File: src/rtl/pe16_req_scheduler_pkg.sv
// rtl/pe16_req_scheduler_pkg.sv - shared state encoding, widths and one-hot helper for the pe16 scheduler
package pe16_req_scheduler_pkg;

  localparam int PE_WIDTH = 16;
  localparam int PE_IDX_W = 4;

  typedef enum logic [1:0] {
    ST_IDLE    = 2'd0,
    ST_CAPTURE = 2'd1,
    ST_ISSUE   = 2'd2
  } state_t;

  // Exactly one bit set: non-zero, and clearing the lowest set bit leaves nothing.
  function automatic logic onehot_check(input logic [PE_WIDTH-1:0] v);
    return (v != '0) && ((v & (v - {{(PE_WIDTH-1){1'b0}}, 1'b1})) == '0);
  endfunction

endpackage

File: src/rtl/pe16_req_scheduler_onehot16_to_idx4.sv
// rtl/pe16_req_scheduler_onehot16_to_idx4.sv - 16-bit one-hot to 4-bit index with one-hot valid flag
module onehot16_to_idx4
  import pe16_req_scheduler_pkg::*;
(
  input  logic [PE_WIDTH-1:0] onehot,
  output logic [PE_IDX_W-1:0] idx,
  output logic                valid
);

  // OR of set-bit positions; only meaningful when valid is high.
  always_comb begin
    idx = '0;
    for (int i = 0; i < PE_WIDTH; i++) begin
      if (onehot[i]) idx = idx | PE_IDX_W'(i);
    end
  end

  assign valid = onehot_check(onehot);

endmodule

File: src/rtl/pe16_req_scheduler.sv
// rtl/pe16_req_scheduler.sv - sticky request accumulator issuing pe16b winners over valid/ready
module pe16_req_scheduler
  import pe16_req_scheduler_pkg::*;
#(
  parameter int WIDTH     = PE_WIDTH,
  parameter int IDX_W     = PE_IDX_W,
  parameter int MAX_STALL = 255
) (
  input  logic             clk,
  input  logic             rst_n,
  input  logic [WIDTH-1:0] req_in,
  output logic [WIDTH-1:0] pe_in,
  input  logic [WIDTH-1:0] pe_out,
  output logic             grant_valid,
  input  logic             grant_ready,
  output logic [IDX_W-1:0] grant_idx,
  output logic [WIDTH-1:0] grant_onehot,
  output logic [WIDTH-1:0] pending,
  output logic             busy,
  output logic             err_onehot,
  output logic             err_timeout
);

  localparam logic [7:0] STALL_LIM = 8'(MAX_STALL - 1);

  state_t             state, state_next;
  logic [7:0]         stall_cnt;
  logic [IDX_W-1:0]   enc_idx;
  logic               enc_valid;
  logic               handshake;
  logic               stall_done;
  logic [WIDTH-1:0]   pending_next;

  onehot16_to_idx4 u_enc (
    .onehot (pe_out),
    .idx    (enc_idx),
    .valid  (enc_valid)
  );

  assign grant_valid  = (state == ST_ISSUE);
  assign busy         = (state != ST_IDLE);
  assign pe_in        = pending;
  assign handshake    = grant_valid & grant_ready;
  // OR-ing req_in last lets a same-cycle re-request survive its own retirement.
  assign pending_next = (pending & ~(handshake ? grant_onehot : '0)) | req_in;
  assign stall_done   = grant_valid && !grant_ready && (stall_cnt >= STALL_LIM);

  always_ff @(posedge clk or negedge rst_n) begin
    if (!rst_n) state <= ST_IDLE;
    else        state <= state_next;
  end

  always_comb begin
    state_next = state;
    case (state)
      ST_IDLE:    if (pending != '0) state_next = ST_CAPTURE;
      ST_CAPTURE: state_next = enc_valid ? ST_ISSUE : ST_IDLE;
      ST_ISSUE: begin
        if (grant_ready)     state_next = (pending_next != '0) ? ST_CAPTURE : ST_IDLE;
        else if (stall_done) state_next = ST_IDLE;
      end
      default:    state_next = ST_IDLE;
    endcase
  end

  always_ff @(posedge clk or negedge rst_n) begin
    if (!rst_n) begin
      pending      <= '0;
      grant_onehot <= '0;
      grant_idx    <= '0;
      stall_cnt    <= '0;
      err_onehot   <= 1'b0;
      err_timeout  <= 1'b0;
    end else begin
      pending <= pending_next;
      if (state == ST_CAPTURE) begin
        grant_onehot <= pe_out;
        grant_idx    <= enc_idx;
        if (!enc_valid) err_onehot <= 1'b1;
      end
      if (stall_done) err_timeout <= 1'b1;
      // Held at zero outside ISSUE, so every offer starts its stall count fresh.
      if (state != ST_ISSUE)
        stall_cnt <= '0;
      else if (!grant_ready && stall_cnt != 8'hFF)
        stall_cnt <= stall_cnt + 8'd1;
    end
  end

endmodule

File: config.mk
export PLATFORM = asap7
export DESIGN_NAME = pe16_req_scheduler
export DESIGN_NICKNAME = d
export VERILOG_FILES = /design/src/rtl/pe16_req_scheduler_pkg.sv /design/src/rtl/pe16_req_scheduler_onehot16_to_idx4.sv /design/src/rtl/pe16_req_scheduler.sv
export SDC_FILE = /design/constraint.sdc
export NUM_CORES = 1
export LEC_CHECK = 0
export BUFFER_PORTS_ARGS = -buffer_cell BUFx2_ASAP7_75t_R
export CAP_MARGIN = 30
export CELL_PAD_IN_SITES_DETAIL_PLACEMENT = 0
export CELL_PAD_IN_SITES_GLOBAL_PLACEMENT = 1
export CORE_MARGIN = 1
export CORE_UTILIZATION = 37
export CORNER = TC
export DETAILED_ROUTE_END_ITERATION = 16
export HOLD_SLACK_MARGIN = 8.0
export PLACE_DENSITY_LB_ADDON = 0.1
export SKIP_LAST_GASP = 1
export SYNTH_ARGS = -nofsm -noshare
export SYNTH_HDL_FRONTEND = slang
export SYNTH_SLANG_ARGS = --single-unit
export TNS_END_PERCENT = 50
File: constraint.sdc
# times in ps, capacitances in fF
create_clock -name clk -period 240 [get_ports clk]
set_clock_uncertainty 5 [all_clocks]
set_input_delay 12 -clock clk [delete_from_list [all_inputs] [get_ports clk]]
set_output_delay 12 -clock clk [all_outputs]
set_load 5 [all_outputs]
==> results of run 1 <==
cell families after synthesis:
logic type / share of synthesized area [%]
and+or+nand+nor: 22.6
buffers and inverters: 12.8
other: 0.111
AOI/OAI and AO/OA: 17.8
xor gates and xnor gates: 0.408
DFF: 46.3
worst max-delay path, cell delays in order, from the launching register on:
cell and delay, ps:
DFFASRHQNx1_ASAP7_75t_R 80, INVx3_ASAP7_75t_R 24, BUFx6f_ASAP7_75t_R 23, AO32x1_ASAP7_75t_R 27
AND5x1_ASAP7_75t_R 42, AND4x1_ASAP7_75t_R 34, OAI21x1_ASAP7_75t_R 11
area by class of cell:
class,count,area (um2)
clock buffers,6,0.569
well taps,74,2.16
multi-input cells,157,16.3
tie cells,48,2.10
flip-flops and latches,48,18.2
clock inverters,2,0.160
inverters,74,3.31
fillers,611,43.6
repair buffers,206,16.1
power by group through the flow:
stage          registers, mW  logic [mW]  clock network [mW]
4_1_cts                0.187      0.0830               0.124
2_1_floorplan          0.193      0.0337                   0
3_3_place_gp           0.194      0.0653                   0
5_1_grt                0.187      0.0884               0.131
6_report               0.187      0.0838               0.122
3_5_place_dp           0.194      0.0653                   0
routing by layer:
| metal | up-vias | track usage, % | part of all wire (%) |
|---|---|---|---|
| M3 | 228 | 17.5 | 49 |
| M4 | 44 | 2.98 | 11 |
| M5 | 0 | 2.83 | 4.2 |
| M6 | 0 | 0 | 0 |
| M1 | 1426 | - | - |
| M2 | 1916 | 19.2 | 36 |
| M7 | - | 0 | 0 |
through the flow:
stage	total power [mW]	hold WS (ps)	setup WS [ps]	utilization, %
after global routing	0.406	8.01	-16.5	57.4
after floorplan	0.227	-14.2	-15.8	-
after CTS	0.394	8.81	-10.4	57.1
after global placement	0.259	27.4	-1.26	50.7
final	0.392	10.4	-10.2	57.4
after detailed placement	0.259	27.1	-3.50	50.7
layout by cell type, fill, tap and decap left out, drive strengths merged, types with 3 or more instances in the layout:
cell,n
AND4,7
BUF,212
TIEHI,48
AND3,20
OR2,5
DFFASRHQN,48
AO32,13
OR4,11
OR5,4
OA21,9
OR3,10
OA22,3
NOR2,18
NAND2,8
AND5,3
AND2,6
INV,76
AO22,3
AO21,20
OAI21,7
what timing repair did:
action / in CTS / in global routing
pin swaps: 8 / 4
hold buffers: 67 / 1
gates resized for setup: 6 / 3
setup endpoints to repair: 6 / 6
endpoints found under the hold margin: 62 / 1
cloned: 1 / 0
setup buffers: 8 / 2
sequential cells by signal, indices dropped and copies added (netlist names):
| signal | count |
|---|---|
| grant_idx | 4 |
| err_onehot | 1 |
| pe_in | 16 |
| state | 2 |
| stall_cnt | 8 |
| err_timeout | 1 |
| grant_onehot | 16 |
path summary, 6_finish.rpt:
| path | start | end | slack (ps) | cells after the start |
|---|---|---|---|---|
| max | state[1] | state[0] | -10 | 6 |
| min | pe_out[15] | state[1] | 10 | 5 |
| max reg2reg | state[1] | state[0] | -10 | 6 |
| min reg2reg | err_timeout | err_timeout | 48 | 1 |
| max in group asynchronous | rst_n | pe_in[7] | 183 | 5 |
| min in group asynchronous | rst_n | grant_onehot[13] | 16 | 5 |
==> reports/summary.txt, run 1 <==
Clock Tree Buf Depth = 2
combinational fraction of design power = 21.3%
synthesized instance count = 303
outcome = finished, violations left
worst-margin pin slew = 100 ps
Antenna Nets Post-Route = 0
starting utilization of the core area = 38.3%
number of CTS-inserted buffers = 5
net switching share of the total power = 32.4%
headroom to the max-slew limit = 68.7%
peak supply drop = 2960 uV
CTS sink count = 48
cell types with the largest area share after synthesis = DFFASRHQNx1_ASAP7_75t_R, INVx1_ASAP7_75t_R, AND3x1_ASAP7_75t_R, AO21x1_ASAP7_75t_R, BUFx2_ASAP7_75t_R
WP data arrival = 301 ps
Pre-Repair DR Iteration Count = 4
final clock period utilization by the worst path = 104%
largest net degree at the start of global routing = 26
routability cong. = 0.540
Internal Dissipation = 0.265 mW
Die Footprint = 151 um2
synth-to-layout area growth = 49.8%
Core Region = 102 um2
nets@finish = 575
library cell with the largest summed area after synthesis = DFFASRHQNx1_ASAP7_75t_R
proportion of power drawn by flip-flops and latches = 47.6%
switching power of the nets = 0.127 mW
M4 WL post-DR = 113 um
Cell Count, Final, Fillers Out = 615
placement row count = 37
clock share of power = 31.0%
endpoint type of the worst setup path = flip-flop
Hold Violations, Final = 0
type of the tightest min-delay check = in -> reg
reported leakage power = 51.2 nW
max-cap violation count = 0
failing checks = negative setup slack
Synth top cells by count = INVx1_ASAP7_75t_R, DFFASRHQNx1_ASAP7_75t_R, BUFx2_ASAP7_75t_R
syn_area_per_cell = 0.130 um2
Cell Count Post-Placement = 528
placed inst area = 51.9 um2
number of synthesized register bits = 48
DRC violation count after routing = 0
latest clock arrival within the worst-skew pair = 59 ps
final-report max-slew violation count = 0
clock-pin slew on the worst setup and hold paths = 45 ps
final worst path period need = 250 ps
number of DRC markers in iteration 0 = 62
M2 layer wirelength in the final routing = 374 um
half-perimeter wire length after placement = 801 um
die height = 12.3 um
number of failing setup endpoints in the final timing report = 6
Post-Syn Area = 39.3 um2
setup slack after layout = -10.2 ps
Via Count = 3614
clock root buffer = BUFx2_ASAP7_75t_R
vias per cell = 5.88
TritonCTS clock tree = done
Max FO, Critical Path = 6
Sum Neg Setup Slack = -35.8 ps
# H-tree levels = 2
total routing resource utilization after global routing = 8.69%
startpoint kind of the worst setup timing path = flip-flop
FFs w/ async S/R, synth = 100%
Fmax achieved = 4000 MHz
fraction of final layout cells with drive strength greater than 1 = 46.2%
width of the chip = 12.3 um
Design Area, Final = 58.9 um2
global route total overflow = 0
Syn. warnings = 1
global-route wire length before repair = 1.69 mm
setup repair after global routing missed its margin = yes
proportion of synthesized chip area in sequential cells = 46.3%
final WL = 1.04 mm
via count of the first global-routing pass = 3515
endpoint required time on the critical path = 291 ps
total length of routed M3 wires = 506 um
Inserted Diodes = 0
WL/cell = 1.69 um
top flip-flop cell by instance count after synthesis = DFFASRHQNx1_ASAP7_75t_R
number of buffer cells added on primary ports = 90
Netlist cell types = 32
startpoint-to-endpoint class of the critical path = reg -> reg
fraction of synthesized cell area taken by the top area cell type = 46.3%
most instantiated library cell after synthesis = INVx1_ASAP7_75t_R
pwr/cell area = 6670 nW/um2
count of pins on the block boundary = 91
Power figures use the tool's default switching activity.
==> run 2, diff against run 1 <==
--- a/config.mk
+++ b/config.mk
@@ -7,10 +7,10 @@
 export LEC_CHECK = 0
 export BUFFER_PORTS_ARGS = -buffer_cell BUFx2_ASAP7_75t_R
 export CAP_MARGIN = 30
-export CELL_PAD_IN_SITES_DETAIL_PLACEMENT = 0
-export CELL_PAD_IN_SITES_GLOBAL_PLACEMENT = 1
+export CELL_PAD_IN_SITES_DETAIL_PLACEMENT = 1
+export CELL_PAD_IN_SITES_GLOBAL_PLACEMENT = 2
 export CORE_MARGIN = 1
-export CORE_UTILIZATION = 37
+export CORE_UTILIZATION = 30
 export CORNER = TC
 export DETAILED_ROUTE_END_ITERATION = 16
 export HOLD_SLACK_MARGIN = 8.0
==> reports/summary.txt, run 2 (synthesis gave the netlist of run 1 again) <==
WP data arrival = 284 ps (-18 ps)
global-route wire length before repair = 1.80 mm (+6.5%)
number of DRC markers in iteration 0 = 98 (+58%)
failing checks = negative setup slack
Inserted Diodes = 0 (unchanged)
final worst path period need = 246 ps (-4.52 ps)
total routing resource utilization after global routing = 7.95% (-0.74 points)
placed inst area = 52.4 um2 (+0.95%)
setup repair after global routing missed its margin = yes
most frequent cells in the layout = BUFx2_ASAP7_75t_R, INVx1_ASAP7_75t_R, DFFASRHQNx1_ASAP7_75t_R, TIEHIx1_ASAP7_75t_R, BUFx3_ASAP7_75t_R
pwr/cell area = 6770 nW/um2 (+1.5%)
worst hold path endpoint = pe_in[7]
Hold Startpoint = req_in[7]
vias per cell = 5.86 (-0.35%)
fraction of final layout cells with drive strength greater than 1 = 46.6% (+0.37 points)
reported leakage power = 51.9 nW (+1.3%)
DRC violation count after routing = 0 (unchanged)
largest net degree at the start of global routing = 32 (+23%)
origin of the critical flop-to-flop path = stall_cnt[6]
net switching share of the total power = 33.1% (+0.69 points)
combinational fraction of design power = 21.1% (-0.2 points)
placement row count = 42 (+14%)
R2R depth = 6 (unchanged)
Hold Worst Slack = 12.9 ps (+2.48 ps)
Via Count = 3660 (+1.3%)
Hold Violations, Final = 0 (unchanged)
half-perimeter wire length after placement = 877 um (+9.5%)
Die Footprint = 181 um2 (+19%)
Clock Tree Buf Depth = 2 (unchanged)
switching power of the nets = 0.133 mW (+4.6%)
count of pins on the block boundary = 91 (unchanged)
worst-margin pin slew = 81.5 ps (-18.5 ps)
type of the tightest min-delay check = in -> reg
Pre-Repair DR Iteration Count = 2 (-2)
# H-tree levels = 2 (unchanged)
final clock period utilization by the worst path = 102% (-1.9 points)
headroom to the max-slew limit = 74.5% (+5.8 points)
number of CTS-inserted buffers = 5 (unchanged)
synth-to-layout area growth = 51.3%
CTS sink count = 48 (unchanged)
Design Area, Final = 59.4 um2 (+0.99%)
post-placement worst setup slack = -12.2 ps (-8.67 ps)
latest clock arrival within the worst-skew pair = 60 ps (about the same)
clock share of power = 32.2% (+1.2 points)
endpoint type of the worst setup path = flip-flop
startpoint kind of the worst setup timing path = flip-flop
WL/cell = 1.81 um (+7.3%)
Max FO, Critical Path = 3 (-3)
most common cell after layout, fill and taps aside = BUFx2_ASAP7_75t_R
hold depth = 6 (+1)
FF-to-FF End = stall_cnt[2]
max-cap violation count = 0 (unchanged)
Antenna Nets Post-Route = 0 (unchanged)
setup slack on the worst flop-to-flop path = -6 ps (+5 ps)
Cell Count, Final, Fillers Out = 625 (+1.6%)
starting utilization of the core area = 30.4% (-7.9 points)
proportion of power drawn by flip-flops and latches = 46.7% (-0.9 points)
final-report max-slew violation count = 0 (unchanged)
startpoint-to-endpoint class of the critical path = reg -> reg
clock root buffer = BUFx4_ASAP7_75t_R
final core area utilization = 46.0% (-11 points)
global route total overflow = 0 (unchanged)
die height = 13.4 um (+9.3%)
Internal Dissipation = 0.269 mW (+1.4%)
via count of the first global-routing pass = 3698 (+5.2%)
TritonCTS clock tree = done
nets@finish = 575 (unchanged)
Fmax achieved = 4070 MHz (+1.8%)
Cell Count Post-Placement = 541 (+2.5%)
endpoint required time on the critical path = 278 ps (-13 ps)
outcome = finished, violations left
width of the chip = 13.4 um (+9.3%)
peak supply drop = 2600 uV (-12%)
final WL = 1.13 mm (+9.1%)
number of buffer cells added on primary ports = 90 (unchanged)
routability cong. = 0.515 (-4.7%)
setup slack after layout = -5.70 ps (+4.52 ps)
number of failing setup endpoints in the final timing report = 4 (-2)
clock-pin slew on the worst setup and hold paths = 30 ps (-15 ps)
number of fill cells in the layout = 962 (+57%)
Core Region = 129 um2 (+26%)
==> run 2: changes by cell type in the layout (fill, tap and decap cells not counted), sizes merged <==
cell / delta
BUF: -1
INV: +1
==> run 2: how the worst max path moves through the flow <==
stage / from / endpoint / slack [ps] / depth (start not counted)
after floorplan: stall_cnt[0] / stall_cnt[5] / -16 / 5
after global placement: state[1] / state[0] / -8 / 5
after detailed placement: state[1] / state[0] / -12 / 5
after CTS: state[1] / busy / -6 / 4
after global routing: state[0] / grant_valid / -13 / 5
final: stall_cnt[6] / stall_cnt[2] / -6 / 6
==> run 2: area by class of cell <==
type	count	area, um2	area share [%]
Sequential cell	48	18.2	30.6
Multi-Input combinational cell	157	16.3	27.4
Timing Repair Buffer	206	16.3	27.4
Inverter	74	3.31	5.57
Tap cell	84	2.45	4.12
Tie cell	48	2.10	3.53
Clock buffer	5	0.510	0.858
Clock inverter	3	0.277	0.466
==> run 2: timing repair <==
| item | in CTS | in global routing |
|---|---|---|
| setup buffers | 8 | 3 |
| pin swaps | 8 | 8 |
| cloned | 0 | 0 |
| gates resized for setup | 9 | 5 |
| hold buffers | 65 | 0 |
| hold endpoints to repair | 84 | 0 |
| setup endpoints to repair | 6 | 24 |
==> run 2: power by group through the flow <==
stage	logic (mW)	registers, mW	clock network [mW]
detailed placement	0.0670	0.194	0
finish	0.0847	0.188	0.130
global placement	0.0668	0.194	0
global route	0.0896	0.188	0.141
floorplan	0.0337	0.193	0
CTS	0.0847	0.188	0.134
==> run 2: per-stage QoR <==
step	power (mW)	setup TNS [ps]
detailed placement	0.261	-29.3
global route	0.419	-123
global placement	0.261	-16.5
finish	0.402	-12.0
CTS	0.406	-22.9
floorplan	0.227	-64.8
==> run 2: per-layer routing <==
layer / part of all wire [%] / vias to the layer above / routed length, um / global-route usage, %
M7: 0 / - / 0 / 0
M3: 50 / 171 / 565 / 16.7
M2: 40 / 2011 / 448 / 17.2
M5: 3.4 / 0 / 39 / 2.58
M1: - / 1426 / - / -
M4: 6.9 / 52 / 78 / 2.20
M6: 0 / 0 / 0 / 0
==> run 2: worst max-delay path, stage by stage, from the launching register on <==
cell	delay (ps)
DFFASRHQNx1_ASAP7_75t_R	68
BUFx3_ASAP7_75t_R	25
OR4x1_ASAP7_75t_R	38
OAI21x1_ASAP7_75t_R	20
OR3x1_ASAP7_75t_R	28
XOR2x2_ASAP7_75t_R	25
AND2x2_ASAP7_75t_R	19
==> run 3, diff against run 2 <==
--- a/config.mk
+++ b/config.mk
@@ -18,5 +18,7 @@
 export SKIP_LAST_GASP = 1
 export SYNTH_ARGS = -nofsm -noshare
 export SYNTH_HDL_FRONTEND = slang
+export SYNTH_HIERARCHICAL = 1
+export SYNTH_MINIMUM_KEEP_SIZE = 0
 export SYNTH_SLANG_ARGS = --single-unit
 export TNS_END_PERCENT = 50
==> reports/summary.txt, run 3 <==
outcome = finished, violations left
failing checks = negative setup slack
CTS sink count = 48 (unchanged)
origin of the critical flop-to-flop path = state[1]
global-route wire length before repair = 1.72 mm (-4.3%)
setup slack after layout = -41.7 ps (-36.0 ps)
Inserted Diodes = 0 (unchanged)
share of the synthesized netlist area taken by xor and xnor gates = 0.432% (+0.024 points)
half-perimeter wire length after placement = 817 um (-6.9%)
proportion of synthesized chip area in sequential cells = 49.0% (+2.7 points)
M2 usage = 17.3% (+0.10 points)
cell types with the largest area share after synthesis = DFFASRHQNx1_ASAP7_75t_R, AO21x1_ASAP7_75t_R, OR3x1_ASAP7_75t_R, INVx1_ASAP7_75t_R, AND3x1_ASAP7_75t_R
Synth top cells by count = INVx1_ASAP7_75t_R, DFFASRHQNx1_ASAP7_75t_R, AO21x1_ASAP7_75t_R
starting utilization of the core area = 31.1% (+0.66 points)
worst path cell trace = BUFx6f -> OR3x1 -> AO21x2 -> OR4x1 -> OR4x1 -> AO32x2
WL/cell = 1.83 um (+1.0%)
fraction of synthesized cell area taken by the top area cell type = 49.0% (+2.7 points)
endpoint type of the worst setup path = flip-flop
number of synthesized register bits = 48 (unchanged)
FF-to-FF End = state[0]
Max FO, Critical Path = 10 (+7)
startpoint kind of the worst setup timing path = flip-flop
Critical path origin = state[1]
routability cong. = 0.520 (+0.97%)
end point of the critical path = state[0]
number of buffer cells added on primary ports = 90 (unchanged)
most frequent cells in the layout = BUFx2_ASAP7_75t_R, DFFASRHQNx1_ASAP7_75t_R, TIEHIx1_ASAP7_75t_R
combinational family with the most area after synthesis = simple AND/OR/NAND/NOR gates
final WL = 1.09 mm (-4.0%)
library cell with the largest summed area after synthesis = DFFASRHQNx1_ASAP7_75t_R
peak supply drop = 3030 uV (+17%)
global route total overflow = 0 (unchanged)
fraction of final layout cells with drive strength greater than 1 = 49.4% (+2.8 points)
TritonCTS clock tree = done
via count of the first global-routing pass = 3456 (-6.5%)
Pre-Repair DR Iteration Count = 4 (+2)
most crowded layer after global routing = M2
setup slack on the worst flop-to-flop path = -42 ps (-36 ps)
proportion of power drawn by flip-flops and latches = 46.7% (about the same)
headroom to the max-slew limit = 64.0% (-11 points)
net switching share of the total power = 28.9% (-4.2 points)
Hold Violations, Final = 0 (unchanged)
largest net degree at the start of global routing = 26 (-19%)
vias per cell = 5.84 (-0.27%)
Internal Dissipation = 0.286 mW (+6.2%)
type of the tightest min-delay check = in -> async
clock share of power = 32.8% (+0.6 points)
number of failing setup endpoints in the final timing report = 12 (+8)
cell mode on critical path = OR4x1_ASAP7_75t_R
number of fill cells in the layout = 900 (-6.4%)
nets@finish = 548 (-4.7%)
worst-margin pin slew = 115 ps (+33.7 ps)
Clock Tree Buf Depth = 2 (unchanged)
DRC violation count after routing = 0 (unchanged)
combinational fraction of design power = 20.5% (-0.6 points)
FFs w/ async S/R, synth = 100% (unchanged)
# H-tree levels = 2 (unchanged)
width of the chip = 13.1 um (-2.4%)
switching power of the nets = 0.116 mW (-13%)
startpoint-to-endpoint class of the critical path = reg -> reg
final worst path period need = 282 ps (+36.0 ps)
Post-Syn Area = 37.1 um2 (-5.5%)
Core Region = 120 um2 (-7.5%)
Die Footprint = 172 um2 (-4.7%)
fraction of the mapped netlist area in adder cells = 1.14% (+1.1 points)
Fmax achieved = 3550 MHz (-13%)
most common cell after layout, fill and taps aside = BUFx2_ASAP7_75t_R
reported leakage power = 51.8 nW (-0.16%)
total area of multi-input combinational cells = 14.9 um2 (-8.7%)
top flip-flop cell by instance count after synthesis = DFFASRHQNx1_ASAP7_75t_R
total routing resource utilization after global routing = 7.61% (-0.34 points)
R2R depth = 6 (unchanged)
count of pins on the block boundary = 91 (unchanged)
latest clock arrival within the worst-skew pair = 58 ps (-2 ps)
Netlist cell types = 34 (+6.3%)
critical-path cell with the highest stage delay = DFFASRHQNx1_ASAP7_75t_R
storage element area = 18.2 um2 (unchanged)
complex-gate fraction of the synthesized area = 14.2% (-3.6 points)
placement row count = 40 (-4.8%)
Via Count = 3469 (-5.2%)
M4 demand-to-capacity share in global routing = 2.26% (+0.063 points)
final clock period utilization by the worst path = 117% (+15 points)
Cell Count, Final, Fillers Out = 594 (-5.0%)
post-placement worst setup slack = -40.4 ps (-28.2 ps)
Crit path largest cell delay = 73 ps (+5 ps)
die height = 13.1 um (-2.4%)
clock-pin slew on the worst setup and hold paths = 26 ps (-4 ps)
Cell Count Post-Placement = 514 (-5.0%)
setup repair after global routing missed its margin = yes
most instantiated library cell after synthesis = INVx1_ASAP7_75t_R
final-report max-slew violation count = 0 (unchanged)
syn_area_per_cell = 0.135 um2 (+4.2%)
Syn. warnings = 33 (+32)
M3 track demand over resource in global routing = 15.0% (-1.7 points)
number of CTS-inserted buffers = 5 (unchanged)
number of DRC markers in iteration 0 = 51 (-48%)
endpoint required time on the critical path = 288 ps (+10 ps)
pwr/cell area = 7000 nW/um2 (+3.5%)
clock root buffer = BUFx4_ASAP7_75t_R
basic-gate share of the synthesized area counting and, or, nand and nor cells = 23.6% (+0.95 points)
WP data arrival = 330 ps (+46 ps)
max-cap violation count = 0 (unchanged)
synthesized instance count = 275 (-9.2%)
Antenna Nets Post-Route = 0 (unchanged)
synth-to-layout area growth = 54.4%
## run 3: worst min path at each step
stage	from	to
after floorplan	rst_n	err_onehot
after global placement	rst_n	grant_onehot[6]
after detailed placement	rst_n	grant_onehot[4]
after CTS	pe_out[0]	grant_onehot[0]
after global routing	rst_n	err_timeout
final	rst_n	state[1]
## run 3: cells by family after synthesis
kind of cell | Yosys count
AO/OA/AOI/OAI | 52
XOR/XNOR | 1
adder cells (fa/ha/maj) | 3
buffers and inverters | 76
flip-flops | 48
other | 1
AND/OR/NAND/NOR | 94
## run 3: area by class of cell
cell class                 count  share of cell area [%]
clock buffer                   8                    1.45
inverter                      49                    3.81
multi-input combinational    152                    26.0
sequential                    48                    31.7
tap                           80                    4.07
tie                           48                    3.66
timing repair buffer         209                    29.3
## run 3: per-layer routing
layer  vias up  wire length (um)
M1        1347                 -
M2        1897               441
M3         181               524
M4          44                77
M5           0                43
M6           0                 0
M7           -                 0
## run 3: critical path: cells and delay by family, from the launching register on
family / cells / cell delay [ps]
and+or+nand+nor: 3 / 106
buffers and inverters: 1 / 30
DFF: 1 / 73
AOI/OAI and AO/OA: 2 / 60
## run 3: per-stage QoR
stage / instance area (um2) / util [%] / TNS, ps / hold slack [ps] / power (mW)
floorplan: 39.2 / - / -156 / -14.2 / 0.222
global placement: 50.7 / 42.4 / -313 / 28.5 / 0.262
detailed placement: 50.7 / 42.4 / -338 / 28.7 / 0.262
CTS: 57.1 / 47.8 / -167 / 8.87 / 0.404
global route: 57.3 / 48.0 / -302 / 14.2 / 0.417
finish: 57.3 / 48.0 / -182 / 13.3 / 0.402
## run 3: what timing repair did
| item | in CTS | in global routing |
|---|---|---|
| pin swaps | 7 | 4 |
| gates resized for setup | 7 | 4 |
| endpoints found under the setup margin | 12 | 20 |
| hold buffers | 64 | 1 |
| hold endpoints to repair | 52 | 1 |
| setup buffers | 4 | 0 |
| cloned | 2 | 1 |
## run 3: power by group through the flow
stage	registers (mW)	clock network (mW)	logic (mW)
final	0.187	0.132	0.0824
after global routing	0.188	0.142	0.0865
after CTS	0.187	0.135	0.0822
after detailed placement	0.193	0	0.0684
after global placement	0.193	0	0.0684
after floorplan	0.192	0	0.0301
